===== src/rtl/regfile_debug_arbiter.sv =====
// Debug-port arbiter for the decode-stage register file: halts the pipeline,
// drains in-flight writebacks, then performs one debug read or write.
module regfile_debug_arbiter #(
    parameter int DATA_WIDTH     = 32,
    parameter int REG_ADDR_WIDTH = 5,
    parameter int DRAIN_CYCLES   = 3
) (
    input  logic                      clk,
    input  logic                      rst_n,
    input  logic                      dbg_req_i,
    input  logic                      dbg_we_i,
    input  logic [REG_ADDR_WIDTH-1:0] dbg_addr_i,
    input  logic [DATA_WIDTH-1:0]     dbg_wdata_i,
    input  logic                      dbg_hold_i,
    output logic                      dbg_ack_o,
    output logic [DATA_WIDTH-1:0]     dbg_rdata_o,
    output logic                      halted_o,
    input  logic                      rd_write_en_wb_i,
    input  logic [REG_ADDR_WIDTH-1:0] rd_addr_wb_i,
    input  logic [DATA_WIDTH-1:0]     rd_data_wb_i,
    input  logic [REG_ADDR_WIDTH-1:0] rs1_addr_id_i,
    output logic                      rf_we_o,
    output logic [REG_ADDR_WIDTH-1:0] rf_waddr_o,
    output logic [DATA_WIDTH-1:0]     rf_wdata_o,
    output logic [REG_ADDR_WIDTH-1:0] rf_rs1_addr_o,
    input  logic [DATA_WIDTH-1:0]     rf_rs1_data_i
);

    typedef enum logic [2:0] {
        ST_RUN    = 3'd0,
        ST_DRAIN  = 3'd1,
        ST_ACCESS = 3'd2,
        ST_ACK    = 3'd3,
        ST_HALTED = 3'd4
    } state_e;

    state_e                  state_q, state_d;
    logic [3:0]              cnt_q, cnt_d;
    logic [DATA_WIDTH-1:0]   rdata_q, rdata_d;
    logic                    halted_q, ack_q;

    // Next-state, drain counter and read-capture logic.
    always_comb begin
        state_d = state_q;
        cnt_d   = cnt_q;
        rdata_d = rdata_q;
        case (state_q)
            ST_RUN: begin
                if (dbg_req_i) begin
                    state_d = ST_DRAIN;
                    cnt_d   = 4'(DRAIN_CYCLES - 1);
                end else begin
                    state_d = ST_RUN;
                end
            end
            ST_DRAIN: begin
                if (cnt_q == 4'd0) begin
                    state_d = ST_ACCESS;
                end else begin
                    cnt_d = cnt_q - 4'd1;
                end
            end
            ST_ACCESS: begin
                // A late writeback owns the write port; only a debug write waits.
                if (!dbg_we_i) begin
                    rdata_d = rf_rs1_data_i;
                    state_d = ST_ACK;
                end else if (rd_write_en_wb_i) begin
                    state_d = ST_ACCESS;
                end else begin
                    state_d = ST_ACK;
                end
            end
            ST_ACK: begin
                if (dbg_hold_i) begin
                    state_d = ST_HALTED;
                end else begin
                    state_d = ST_RUN;
                end
            end
            ST_HALTED: begin
                if (dbg_req_i) begin
                    state_d = ST_ACCESS;
                end else if (!dbg_hold_i) begin
                    state_d = ST_RUN;
                end else begin
                    state_d = ST_HALTED;
                end
            end
            default: begin
                state_d = ST_RUN;
                cnt_d   = 4'd0;
            end
        endcase
    end

    // Register-file port muxes: pass-through except during the debug access.
    always_comb begin
        rf_we_o       = rd_write_en_wb_i;
        rf_waddr_o    = rd_addr_wb_i;
        rf_wdata_o    = rd_data_wb_i;
        rf_rs1_addr_o = rs1_addr_id_i;
        if (state_q == ST_ACCESS) begin
            if (!dbg_we_i) begin
                rf_rs1_addr_o = dbg_addr_i;
            end else if (!rd_write_en_wb_i) begin
                rf_we_o    = (dbg_addr_i != {REG_ADDR_WIDTH{1'b0}});
                rf_waddr_o = dbg_addr_i;
                rf_wdata_o = dbg_wdata_i;
            end else begin
                rf_we_o = rd_write_en_wb_i;
            end
        end else begin
            rf_rs1_addr_o = rs1_addr_id_i;
        end
    end

    // State, counter and registered Moore outputs.
    always_ff @(posedge clk or negedge rst_n) begin
        if (!rst_n) begin
            state_q  <= ST_RUN;
            cnt_q    <= 4'd0;
            rdata_q  <= {DATA_WIDTH{1'b0}};
            halted_q <= 1'b0;
            ack_q    <= 1'b0;
        end else begin
            state_q  <= state_d;
            cnt_q    <= cnt_d;
            rdata_q  <= rdata_d;
            halted_q <= (state_d != ST_RUN);
            ack_q    <= (state_d == ST_ACK);
        end
    end

    assign halted_o    = halted_q;
    assign dbg_ack_o   = ack_q;
    assign dbg_rdata_o = rdata_q;

endmodule

===== config.mk =====
export PLATFORM = asap7
export DESIGN_NAME = regfile_debug_arbiter
export DESIGN_NICKNAME = d
export VERILOG_FILES = /design/src/rtl/regfile_debug_arbiter.sv
export SDC_FILE = /design/constraint.sdc
export NUM_CORES = 1
export LEC_CHECK = 0
export BUFFER_PORTS_ARGS = -buffer_cell BUFx3_ASAP7_75t_R
export CORE_MARGIN = 1
export CORE_UTILIZATION = 48
export CORNER = TC
export CTS_CLUSTER_DIAMETER = 20
export CTS_CLUSTER_SIZE = 10
export DETAILED_ROUTE_END_ITERATION = 8
export GPL_TIMING_DRIVEN = 0
export PLACE_DENSITY = 0.87
export SYNTH_ARGS = -nofsm -noshare
export SYNTH_HDL_FRONTEND = slang
export SYNTH_SLANG_ARGS = --single-unit

===== constraint.sdc =====
# times in ps, capacitances in fF
create_clock -name clk -period 590 [get_ports clk]
set_clock_uncertainty 10 [all_clocks]
set_input_delay 29.5 -clock clk [delete_from_list [all_inputs] [get_ports clk]]
set_output_delay 29.5 -clock clk [all_outputs]
set_load 3 [all_outputs]

### Yosys cells after proc, flatten, opt, wreduce, memory -nomap -nowiden

Index checks and enable logic that the tools add are counted.

* bits in registers: 41
* input port bits: 117
* output and inout bits: 77
* word-level logic and storage cells: 43

* $add $sub $neg: 1
* equality and inequality tests: 7
* mux-type cells: 21
* bitwise gates (word level): 2
* reductions and logical operators: 7

Operators by type and width (number)
* 32-bit two-way mux: 3
* 5-bit two-way mux: 5
* 3-bit one-hot mux with 5 select lines: 1
* 4-bit one-hot mux with 3 select lines: 1
* 3-bit by 2-bit == test with 1-bit output, second input constant: 3
* 3-bit two-way mux: 3
* 4-bit two-way mux: 2
* 1-bit two-way mux: 6
* 5-bit nonzero test: 1
* 4-bit zero test: 1
* 2-bit inequality test, second input constant: 2
* 4-bit by 1-bit subtractor with 4-bit output, second input constant: 1
* 3-bit by 1-bit == test with 1-bit output, second input constant: 1
* 3-bit == test, second input constant: 1
* 3-bit zero test: 1
* 3-bit AND reduction: 1
* 3-bit nonzero test: 1
* 3-bit OR reduction: 1
* 1-bit NOT: 2
* 2-bit AND reduction: 1

### Longest topological paths before layout

Gate-level depths: netlist of the first run.

* word-level depth: 4
* gate-level depth with buffers: 6

### Worst setup path before layout of the first run

Ideal clock, no wire load.

* kind: register to output
* from: register state_q[1]
* to: output rf_rs1_addr_o[0]
* data arrival time: 221.9 ps
* required time: 550.5 ps
* path slack: 328.6 ps
* stages on the path, launching flop included: 7
* path buffers: 2
* cells stage by stage: DFFASRHQNx1 INVx4 AND4x2 BUFx6f BUFx6f AND2x2 AO21x2

* longest elaborated chain between the ends: 2

Ends and longest elaborated chain
* start: declaration: line 37 `state_e state_q, state_d;`
* start signal: assignment: line 127 `state_q <= state_d;`
* 3-bit by 2-bit == test with 1-bit output: line 103 `if (state_q == ST_ACCESS) begin`
* 5-bit two-way mux: line 103
* end: declaration: line 25 `output logic [REG_ADDR_WIDTH-1:0] rf_rs1_addr_o,`

No other way between the ends.

### Worst setup path in the final report of the first run

* from: register state_q[1]
* to: output rf_wdata_o[9]

* longest elaborated chain between the ends: 2

Ends and longest elaborated chain
* 3-bit by 2-bit == test with 1-bit output: line 103
* 32-bit two-way mux: line 103
* end: declaration: line 24 `output logic [DATA_WIDTH-1:0] rf_wdata_o,`

No other way between the ends.

==> flow_summary.yaml, run 1 <==
place:
  dp_worst_setup_slack_ps: 296
  dp_cells: 588
  portBuffers: 193
  placed_area_um2: 58.6
  place_congestion: 0.539
  hpwl_um: 964
final_layout:
  fillers: 377
  area_growth_pct: 62.7
  postLayoutCoreUtil_pct: 81.0
  antennaDiodeCount: 0
  layout-drive-gt1-share_pct: 71.5
  final_nets: 686
  stdcell_count: 633
  final_area_um2: 62.0
synthesis:
  yosysMostFrequentCell: "AND2x2"
  synth_top_area_share_pct: 40.8
  ys_top_cells_by_count: "AND2x2 (74), AO21x2 (58), DFFASRHQNx1 (41), INVx1 (41), AO21x1 (19)"
  syn_area_um2: 38.1
  synth_cell_types: 30
  ys_warn_count: 1
  ys_seq_elements: 41
  synth-async-reset-ratio_pct: 100
  yosysTopAreaCell: "DFFASRHQNx1"
  ys_seq_area_share_pct: 40.8
  syn_inst: 291
  syn_area_per_cell_um2: 0.131
  synthTopCellsByArea: "DFFASRHQNx1 (41%), AND2x2 (17%), AO21x2 (16%)"
  postSynth.topFlopCell: "DFFASRHQNx1"
timing:
  setup_viol: 0
  max_slew_margin_pct: 42.8
  worst_pin_slew_ps: 183
  achievable-frequency_ghz: 2.77
  fin_crit_sh_pct: 61.2
  whs_ps: 9.81
  setup_tns_ps: 0
  period_needed_ps: 361
  worst_slack_ps: 229
  slew_violations: 0
  grt_setup_unrepaired: "false"
  finalHoldViolations: 0
global_routing:
  grt_max_degree: 42
  grt_use_total_pct: 12.0
  first_global_vias: 3720
  overflow: 0
  grt_pass1_wl_um: 1830
clock_tree:
  cts.sinks: 41
  htree_levels: 2
  root_buffer: "BUFx2"
  cts_tree: "done"
  clock_latency_ps: 53
  cts_buffers: 5
  clk_pin_slew_ps: 36
  ctsResizeCount: 0
  clockBufferDepth: 2
route:
  routed_wl_um: 1190
  dr.pass1.iters: 2
  drt_iter0_drc: 77
  vias: 3814
  drc: 0
  vias_per_cell: 6.03
  ant_nets: 0
  wl_per_cell_um: 1.88
power_and_ir_drop:
  p_leak_nw: 58.2
  p_per_area_mw_per_mm2: 7570
  combPwrFrac_pct: 61.1
  power.net_switching_mw: 0.176
  swShare_pct: 37.4
  power_mw: 0.469
  p_clk_share_pct: 8.8
  vdd_drop_max_mv: 2.44
  internal_power_mw: 0.294
  p_seq_share_pct: 30.1
setup_path:
  crit_type: "flop to output pin"
  cp.required_ps: 551
  worstPathMaxFanout: 10
  cp.arrival_ps: 322
  worst_setup_path_end_kind: "output pin"
  crit_path_start_kind: "flop"
floorplanning:
  start_util_pct: 49.8
  die_y_um: 10.9
  core_um2: 76.5
  row_count: 32
  fp.dieArea_um2: 119
  die_w_um: 10.9
  ios: 194
min_path:
  hp-class: "input pin to flop"
flow_run:
  cap_viol_max_count: 0
status:
  status: "finished, final reports clean"
[cells by family (layout without fill, tap and decap cells)]
| logic type | count (synthesis) | count (layout) | share of synthesized area, % |
|---|---|---|---|
| other | 1 | 41 | 0.115 |
| buffers and inverters | 59 | 297 | 10.8 |
| flip-flops | 41 | 41 | 40.8 |
| XOR/XNOR | 1 | 1 | 0.421 |
| AO/OA/AOI/OAI | 91 | 91 | 24.3 |
| AND/OR/NAND/NOR | 98 | 98 | 23.5 |
[layout by cell type (no fill, tap or decap)]
| master | Yosys | final |
|---|---|---|
| AO21x1 | 19 | 19 |
| OR4x1 | 1 | 1 |
| BUFx3 | 2 | 195 |
| AO22x1 | 1 | 1 |
| AND4x2 | 2 | 2 |
| BUFx6f | 13 | 13 |
| DFFASRHQNx1 | 41 | 41 |
| AOI211x1 | 1 | 1 |
| INVx1 | 41 | 41 |
| AND2x2 | 74 | 74 |
| NOR2x1 | 2 | 2 |
| AND5x2 | 1 | 1 |
| INVx4 | 1 | 2 |
| BUFx8 | 0 | 1 |
| TIEHIx1 | 1 | 41 |
| NAND2x1 | 3 | 3 |
| AO21x2 | 58 | 58 |
| OR3x1 | 2 | 2 |
| AOI21x1 | 1 | 1 |
| BUFx2 | 0 | 43 |
| OA211x2 | 2 | 2 |
| BUFx4f | 1 | 1 |
| AOI22x1 | 1 | 1 |
| NAND2x2 | 1 | 1 |
| AND3x1 | 7 | 7 |
| INVx2 | 1 | 1 |
| OA22x2 | 1 | 1 |
| OR5x1 | 1 | 1 |
| OR4x2 | 1 | 1 |
| OA21x2 | 7 | 7 |
| XNOR2x2 | 1 | 1 |
| OR2x2 | 3 | 3 |
[per-layer routing]
metal	wire [µm]	share of wire, %	track usage, %
M3	573	48	25.3
M2	354	30	23.1
M4	141	12	4.08
M7	0	0	0
M5	117	9.8	6.18
M6	0	0	0
[timing repair]
| item | CTS | global route |
|---|---|---|
| hold buffers | 36 | 2 |
| setup buffers | 0 | 0 |
| endpoints found under the hold margin | 74 | 1 |
| endpoints found under the setup margin | 0 | 0 |
[worst max-delay path, stage by stage (launching register included)]
cell         delay, ps
DFFASRHQNx1         94
INVx4               27
AND4x2              45
NAND2x2             23
BUFx6f              29
AO21x2              25
BUFx3               21
[power by group through the flow]
stage | Combinational [mW] | Sequential [mW] | Clock (mW)
global route | 0.296 | 0.142 | 0.0439
global placement | 0.278 | 0.143 | 0
floorplan | 0.183 | 0.141 | 0
detailed placement | 0.281 | 0.143 | 0
finish | 0.287 | 0.141 | 0.0414
CTS | 0.286 | 0.141 | 0.0410
[final timing paths]
check / startpoint / endpoint / slack (ps) / cells past startpoint
worst min register to register: cnt_q[3] / cnt_q[3] / 55 / 1
worst min-delay path: dbg_req_i / state_q[2] / 10 / 4
worst max register to register: state_q[1] / dbg_rdata_o[30] / 317 / 6
worst max-delay path: state_q[1] / rf_wdata_o[9] / 229 / 6
min in group asynchronous: rst_n / dbg_rdata_o[17] / 23 / 3
max in group asynchronous: rst_n / dbg_rdata_o[3] / 502 / 3
[sequential cells by signal (all words and copies together), names as in the netlist]
name,cells
cnt_q,4
halted_o,1
dbg_ack_o,1
dbg_rdata_o,32
state_q,3
[cell type report]
| cell class | count | area [µm²] | share of cell area (%) |
|---|---|---|---|
| Multi-Input combinational cell | 190 | 18.4 | 29.6 |
| Buffer | 16 | 2.19 | 3.53 |
| Tie cell | 41 | 1.79 | 2.89 |
| Sequential cell | 41 | 15.5 | 25.1 |
| Clock inverter | 1 | 0.0875 | 0.141 |
| Timing Repair Buffer | 231 | 19.7 | 31.7 |
| Inverter | 43 | 1.94 | 3.13 |
| Clock buffer | 6 | 0.539 | 0.870 |
| Tap cell | 64 | 1.87 | 3.01 |
Power figures use the tool's default switching activity.
==> inputs of run 2 (changes only) <==
ABC_AREA = 1   (was unset)
CORE_UTILIZATION = 46   (was 48)
PLACE_DENSITY = 0.82   (was 0.87)
clock period = 352 ps   (was 590 ps; I/O delays follow)
==> run 2 against run 1 <==
Compared with the run above:
- cell count rose by 16%
- critical path depth is 2 higher
- synthesized area grew 9.9%
- worst setup slack got worse by 220 ps
- critical endpoint is now rf_rs1_addr_o[2]
- largest cell class unchanged
==> flow_summary.yaml, run 2 <==
status:
  status: "finished, final reports clean"
final_layout:
  area_growth_pct: 65.8
  layout-drive-gt1-share_pct: 48.1
  postLayoutCoreUtil_pct: 77.3
  final_common_cell: "BUFx3"
  final_cell_mix: "BUFx3 (204), BUFx2 (89), INVx1 (85), OAI21x1 (82)"
  seqCellArea_um2: 15.5
  antennaDiodeCount: 0
  largest_reg_flops: 32
  multi_input_area_um2: 19.8
  final_nets: 781
  fillers: 449
global_routing:
  grt_pass1_wl_um: 2030
  first_global_vias: 4396
  grt_max_degree: 42
  overflow: 0
  grt_use_total_pct: 11.6
clock_tree:
  clk_pin_slew_ps: 41
  htree_levels: 2
  clockBufferDepth: 2
  cts_tree: "done"
  clock_latency_ps: 54
  cts.sinks: 41
  cts_buffers: 5
  root_buffer: "BUFx2"
power_and_ir_drop:
  vdd_drop_max_mv: 5.21
  p_seq_share_pct: 29.7
  power_mw: 0.856
  swShare_pct: 41.5
  internal_power_mw: 0.501
  power.net_switching_mw: 0.355
  p_clk_share_pct: 8.6
  p_leak_nw: 57.0
  p_per_area_mw_per_mm2: 12300
  combPwrFrac_pct: 61.7
route:
  ant_nets: 0
  vias: 4329
  wl_per_cell_um: 1.73
  vias_per_cell: 5.89
  routed_wl_um: 1270
  drc: 0
  drt_iter0_drc: 61
  dr.pass1.iters: 3
setup_path:
  rr_worst_depth: 7
  crit_path_start_kind: "flop"
  worst_setup_path_end_kind: "output pin"
  crit_path_start: "state_q[1]"
  cp.arrival_ps: 316
  crit_type: "flop to output pin"
  worstPathMaxFanout: 10
  r2r-start: "state_q[1]"
  cp.required_ps: 324
timing:
  setup_viol: 0
  slew_violations: 0
  finalHoldViolations: 0
  achievable-frequency_ghz: 2.91
  max_slew_margin_pct: 40.2
  worst_pin_slew_ps: 191
  fin_crit_sh_pct: 97.7
  whs_ps: 3.47
  period_needed_ps: 344
  worst_slack_ps: 8.11
min_path:
  hp-class: "input pin to async pin"
place:
  place_congestion: 0.588
  hpwl_um: 963
  portBuffers: 193
  dp_worst_setup_slack_ps: 66.0
synthesis:
  yosysTopAreaCell: "DFFASRHQNx1"
  ys_top_cells_by_count: "INVx1 (85), OAI21x1 (82), DFFASRHQNx1 (41)"
  syn_inst: 341
  synth_cell_types: 28
  postSynth.topFlopCell: "DFFASRHQNx1"
  synth-async-reset-ratio_pct: 100
  ys_warn_count: 1
  syn_area_um2: 41.9
  syn_area_per_cell_um2: 0.123
  synthTopCellsByArea: "DFFASRHQNx1 (37%), OAI21x1 (23%), INVx1 (8.9%)"
  yosysMostFrequentCell: "INVx1"
  synth_top_area_share_pct: 37.1
  ys_seq_area_share_pct: 37.1
  ys_seq_elements: 41
floorplanning:
  row_count: 35
  core_um2: 89.8
  fp.dieArea_um2: 133
  die_w_um: 11.5
  ios: 194
  start_util_pct: 46.6
  die_y_um: 11.5
flow_run:
  cap_viol_max_count: 0
[run 2: cell types whose count changed after synthesis, sizes merged, moves of 7 or more]
| cell | delta |
|---|---|
| AND2 | -71 |
| OAI21 | +82 |
| BUF | +7 |
| NOR2 | +11 |
| AND3 | +28 |
| AO21 | -40 |
| OA21 | -7 |
| INV | +44 |
[run 2: critical path: stages (launching register included)]
cell and delay, ps:
DFFASRHQNx1 84, INVx3 19, NAND3x2 25, INVx4 19
NAND2x2 24, BUFx6f 29, NOR2x1 12, AO21x2 27
BUFx3 21
[run 2: cell type report]
type / instances / share of cell area [%]
Timing Repair Buffer: 276 / 33.2
Inverter: 87 / 5.59
Tap cell: 70 / 2.94
Buffer: 23 / 3.76
Tie cell: 41 / 2.58
Clock buffer: 6 / 0.777
Sequential cell: 41 / 22.4
Clock inverter: 2 / 0.231
Multi-Input combinational cell: 189 / 28.5
[run 2: repair_timing]
action / CTS / global route
hold buffers: 75 / 0
setup endpoints to repair: 0 / 35
setup buffers: 0 / 8
hold endpoints to repair: 79 / 0
resized for setup: 0 / 0
[run 2: stage by stage]
| stage | cells | cell area [µm²] | setup TNS, ps |
|---|---|---|---|
| after floorplan | 381 | 43.6 | 0 |
| after global placement | 644 | 62.5 | 0 |
| after detailed placement | 644 | 62.5 | 0 |
| after CTS | 727 | 68.7 | 0 |
| after global routing | 735 | 69.4 | -5.74 |
| final | 735 | 69.4 | 0 |
[run 2: cells by family (layout without fill, tap and decap cells)]
family	Yosys count	after routing	share of synthesized area (%)
flip-flops	41	41	37.1
other	1	41	0.104
AND/OR/NAND/NOR	65	65	14.9
AO/OA/AOI/OAI	122	122	31.6
buffers and inverters	110	394	15.5
XOR/XNOR	2	2	0.766
[run 2: path summary, 6_finish.rpt]
check	slack, ps	end
max	8	rf_rs1_addr_o[2]
min	3	dbg_rdata_o[10]
max reg2reg	81	dbg_rdata_o[8]
min reg2reg	46	cnt_q[3]
max in group asynchronous	277	state_q[0]
min in group clk	5	state_q[1]
[run 2: layer usage]
metal	wire (µm)	share of wire, %	GRT usage [%]
M2	390	31	23.8
M3	630	49	23.8
M4	125	9.8	3.17
M5	128	10	6.19
M6	0	0	0
M7	0	0	0
[run 2: power by group through the flow]
stage                     Sequential, mW  Clock [mW]  Combinational (mW)
after floorplan                    0.257           0               0.320
after global placement             0.259           0               0.489
after detailed placement           0.260           0               0.494
after CTS                          0.255      0.0733               0.511
after global routing               0.258      0.0772               0.550
final                              0.254      0.0741               0.528
==> inputs of run 3 (changes only) <==
BUFFER_PORTS_ARGS = unset   (was -buffer_cell BUFx3_ASAP7_75t_R)
CORE_UTILIZATION = 60   (was 46)
DONT_BUFFER_PORTS = 1   (was unset)
MAX_ROUTING_LAYER = M5   (was unset)
PLACE_DENSITY = 0.77   (was 0.82)
==> run 3 against run 2 <==
Compared with the run above:
- critical path depth decreased by 1
- sequential power is essentially flat
- hold slack better by 7.0 ps
- clock power grew 11%
- sequential share of layout area increased by 6.2 points
- final area down 22%
- first-iteration DRC count rose by 13%
- register-to-register slack worse by 36 ps
- combinational power is 16% lower
- wire length shrank 9.6%
- global-route usage rose by 5.2 points
- critical path type unchanged
- critical endpoint is now rf_rs1_addr_o[1]
- largest cell class is now multi-input combinational cells
==> flow_summary.yaml, run 3 (synthesis results as in run 2) <==
floorplanning:
  die_y_um: 10.4
  start_util_pct: 62.1
  fp.dieArea_um2: 107
  core_um2: 67.4
  row_count: 30
  ios: 194
  die_w_um: 10.4
final_layout:
  area_growth_pct: 30.0
  seqCellArea_um2: 15.5
  final_common_cell: "BUFx2"
  layout-drive-gt1-share_pct: 31.3
  antennaDiodeCount: 0
  multi_input_area_um2: 19.8
  final_nets: 618
  stdcell_count: 562
  fillers: 301
  largest_reg_flops: 32
  final_cell_mix: "BUFx2 (127), INVx1 (85), OAI21x1 (82), DFFASRHQNx1 (41), TIEHIx1 (41)"
place:
  dp_cells: 441
  portBuffers: 0
  hpwl_um: 836
  place_congestion: 0.625
clock_tree:
  postCtsSetupBuffers: 0
  cts_buffers: 5
  clockBufferDepth: 2
  cts_tree: "done"
  htree_levels: 2
  root_buffer: "BUFx2"
  cts.sinks: 41
  postCtsHoldBufs: 101
  clock_latency_ps: 55
  clk_pin_slew_ps: 40
  ctsResizeCount: 0
global_routing:
  first_global_vias: 3564
  grt_max_degree: 30
  grt_pass1_wl_um: 1800
  grt_use_total_pct: 16.9
  overflow: 0
timing:
  period_needed_ps: 340
  setup_viol: 0
  grt_setup_unrepaired: "false"
  fin_crit_sh_pct: 96.7
  max_slew_margin_pct: 59.6
  slew_violations: 0
  achievable-frequency_ghz: 2.94
  worst_pin_slew_ps: 129
  setup_tns_ps: 0
  finalHoldViolations: 0
setup_path:
  critPathSlowestCell: "DFFASRHQNx1"
  crit_type: "flop to output pin"
  cp_top_family: "flip-flops"
  cp.required_ps: 324
  cp.arrival_ps: 313
  slowest_delay_ps: 88
  worst_setup_path_end_kind: "output pin"
  crit_path_start_kind: "flop"
  crit_chain: "INVx3 -> NAND3x2 -> INVx4 -> NAND2x2 -> BUFx6f -> NOR2x1 -> AO21x2"
  worstPathMaxFanout: 10
  timing.critical_path.buf_inv: 3
route:
  wirelength_m2_um: 336
  dr.pass1.iters: 4
  wl_m3_um: 528
  drc: 0
  vias_per_cell: 6.50
  vias: 3651
  ant_nets: 0
  m4_length_um: 159
  wl_per_cell_um: 2.05
  routed_wl_um: 1150
  drt_iter0_drc: 69
power_and_ir_drop:
  p_clk_share_pct: 10.5
  power.net_switching_mw: 0.341
  p_leak_nw: 40.6
  internal_power_mw: 0.441
  p_seq_share_pct: 32.7
  p_per_area_mw_per_mm2: 14400
  combPwrFrac_pct: 56.8
  swShare_pct: 43.6
  vdd_drop_max_mv: 3.88
  power_mw: 0.783
status:
  status: "finished, final reports clean"
flow_run:
  cap_viol_max_count: 0
min_path:
  hp-class: "input pin to flop"
[run 3: cell count changes in the layout (fill, tap and decap cells not counted), sizes merged]
cell  previous run  this run
INV             89        88
BUF            305       143
[run 3: worst reg2reg max path: stages (launching register included)]
cell and delay [ps]:
DFFASRHQNx1 89, INVx3 24, NAND3x2 20, INVx4 20, BUFx2 37, AND3x1 34
BUFx2 21, AO21x1 16, BUFx2 18
[run 3: layer usage]
| metal | share of wire, % | GRT usage (%) |
|---|---|---|
| M7 | 0 | - |
| M6 | 0 | - |
| M5 | 11 | 8.01 |
| M4 | 14 | 5.91 |
| M3 | 46 | 24.7 |
| M2 | 29 | 25.6 |
[run 3: cell type report]
type	count	area share, %
multi-input cells	189	36.4
flip-flops and latches	41	28.6
repair buffers	113	15.1
inverters	87	7.13
plain buffers	23	4.80
tie cells	41	3.29
well taps	60	3.21
clock buffers	7	1.31
clock inverters	1	0.214
[run 3: final timing paths]
check	start	end	slack, ps	cells past startpoint
worst min-delay path	dbg_hold_i	state_q[2]	10	6
min in group asynchronous	rst_n	dbg_rdata_o[16]	14	4
max in group asynchronous	rst_n	dbg_rdata_o[1]	228	5
worst max register to register	state_q[1]	dbg_rdata_o[2]	45	8
worst min register to register	cnt_q[3]	cnt_q[3]	46	1
worst max-delay path	state_q[1]	rf_rs1_addr_o[1]	12	7
[run 3: through the flow]
step | hold slack (ps) | area [µm²] | utilization [%] | setup slack (ps)
2_1_floorplan | -13.6 | 43.6 | - | 97.7
3_3_place_gp | -12.7 | 45.4 | 67.3 | 81.7
4_1_cts | -36.5 | 53.6 | 79.5 | 13.8
3_5_place_dp | -12.8 | 45.4 | 67.3 | 80.9
5_1_grt | 8.59 | 54.4 | 80.8 | 1.40
6_report | 10.5 | 54.4 | 80.8 | 11.7
[run 3: power by group through the flow]
stage,clock network (mW),registers (mW),logic [mW]
5_1_grt,0.0861,0.259,0.464
2_1_floorplan,0,0.257,0.320
3_5_place_dp,0,0.260,0.351
3_3_place_gp,0,0.258,0.347
6_report,0.0825,0.256,0.444
4_1_cts,0.0821,0.255,0.433
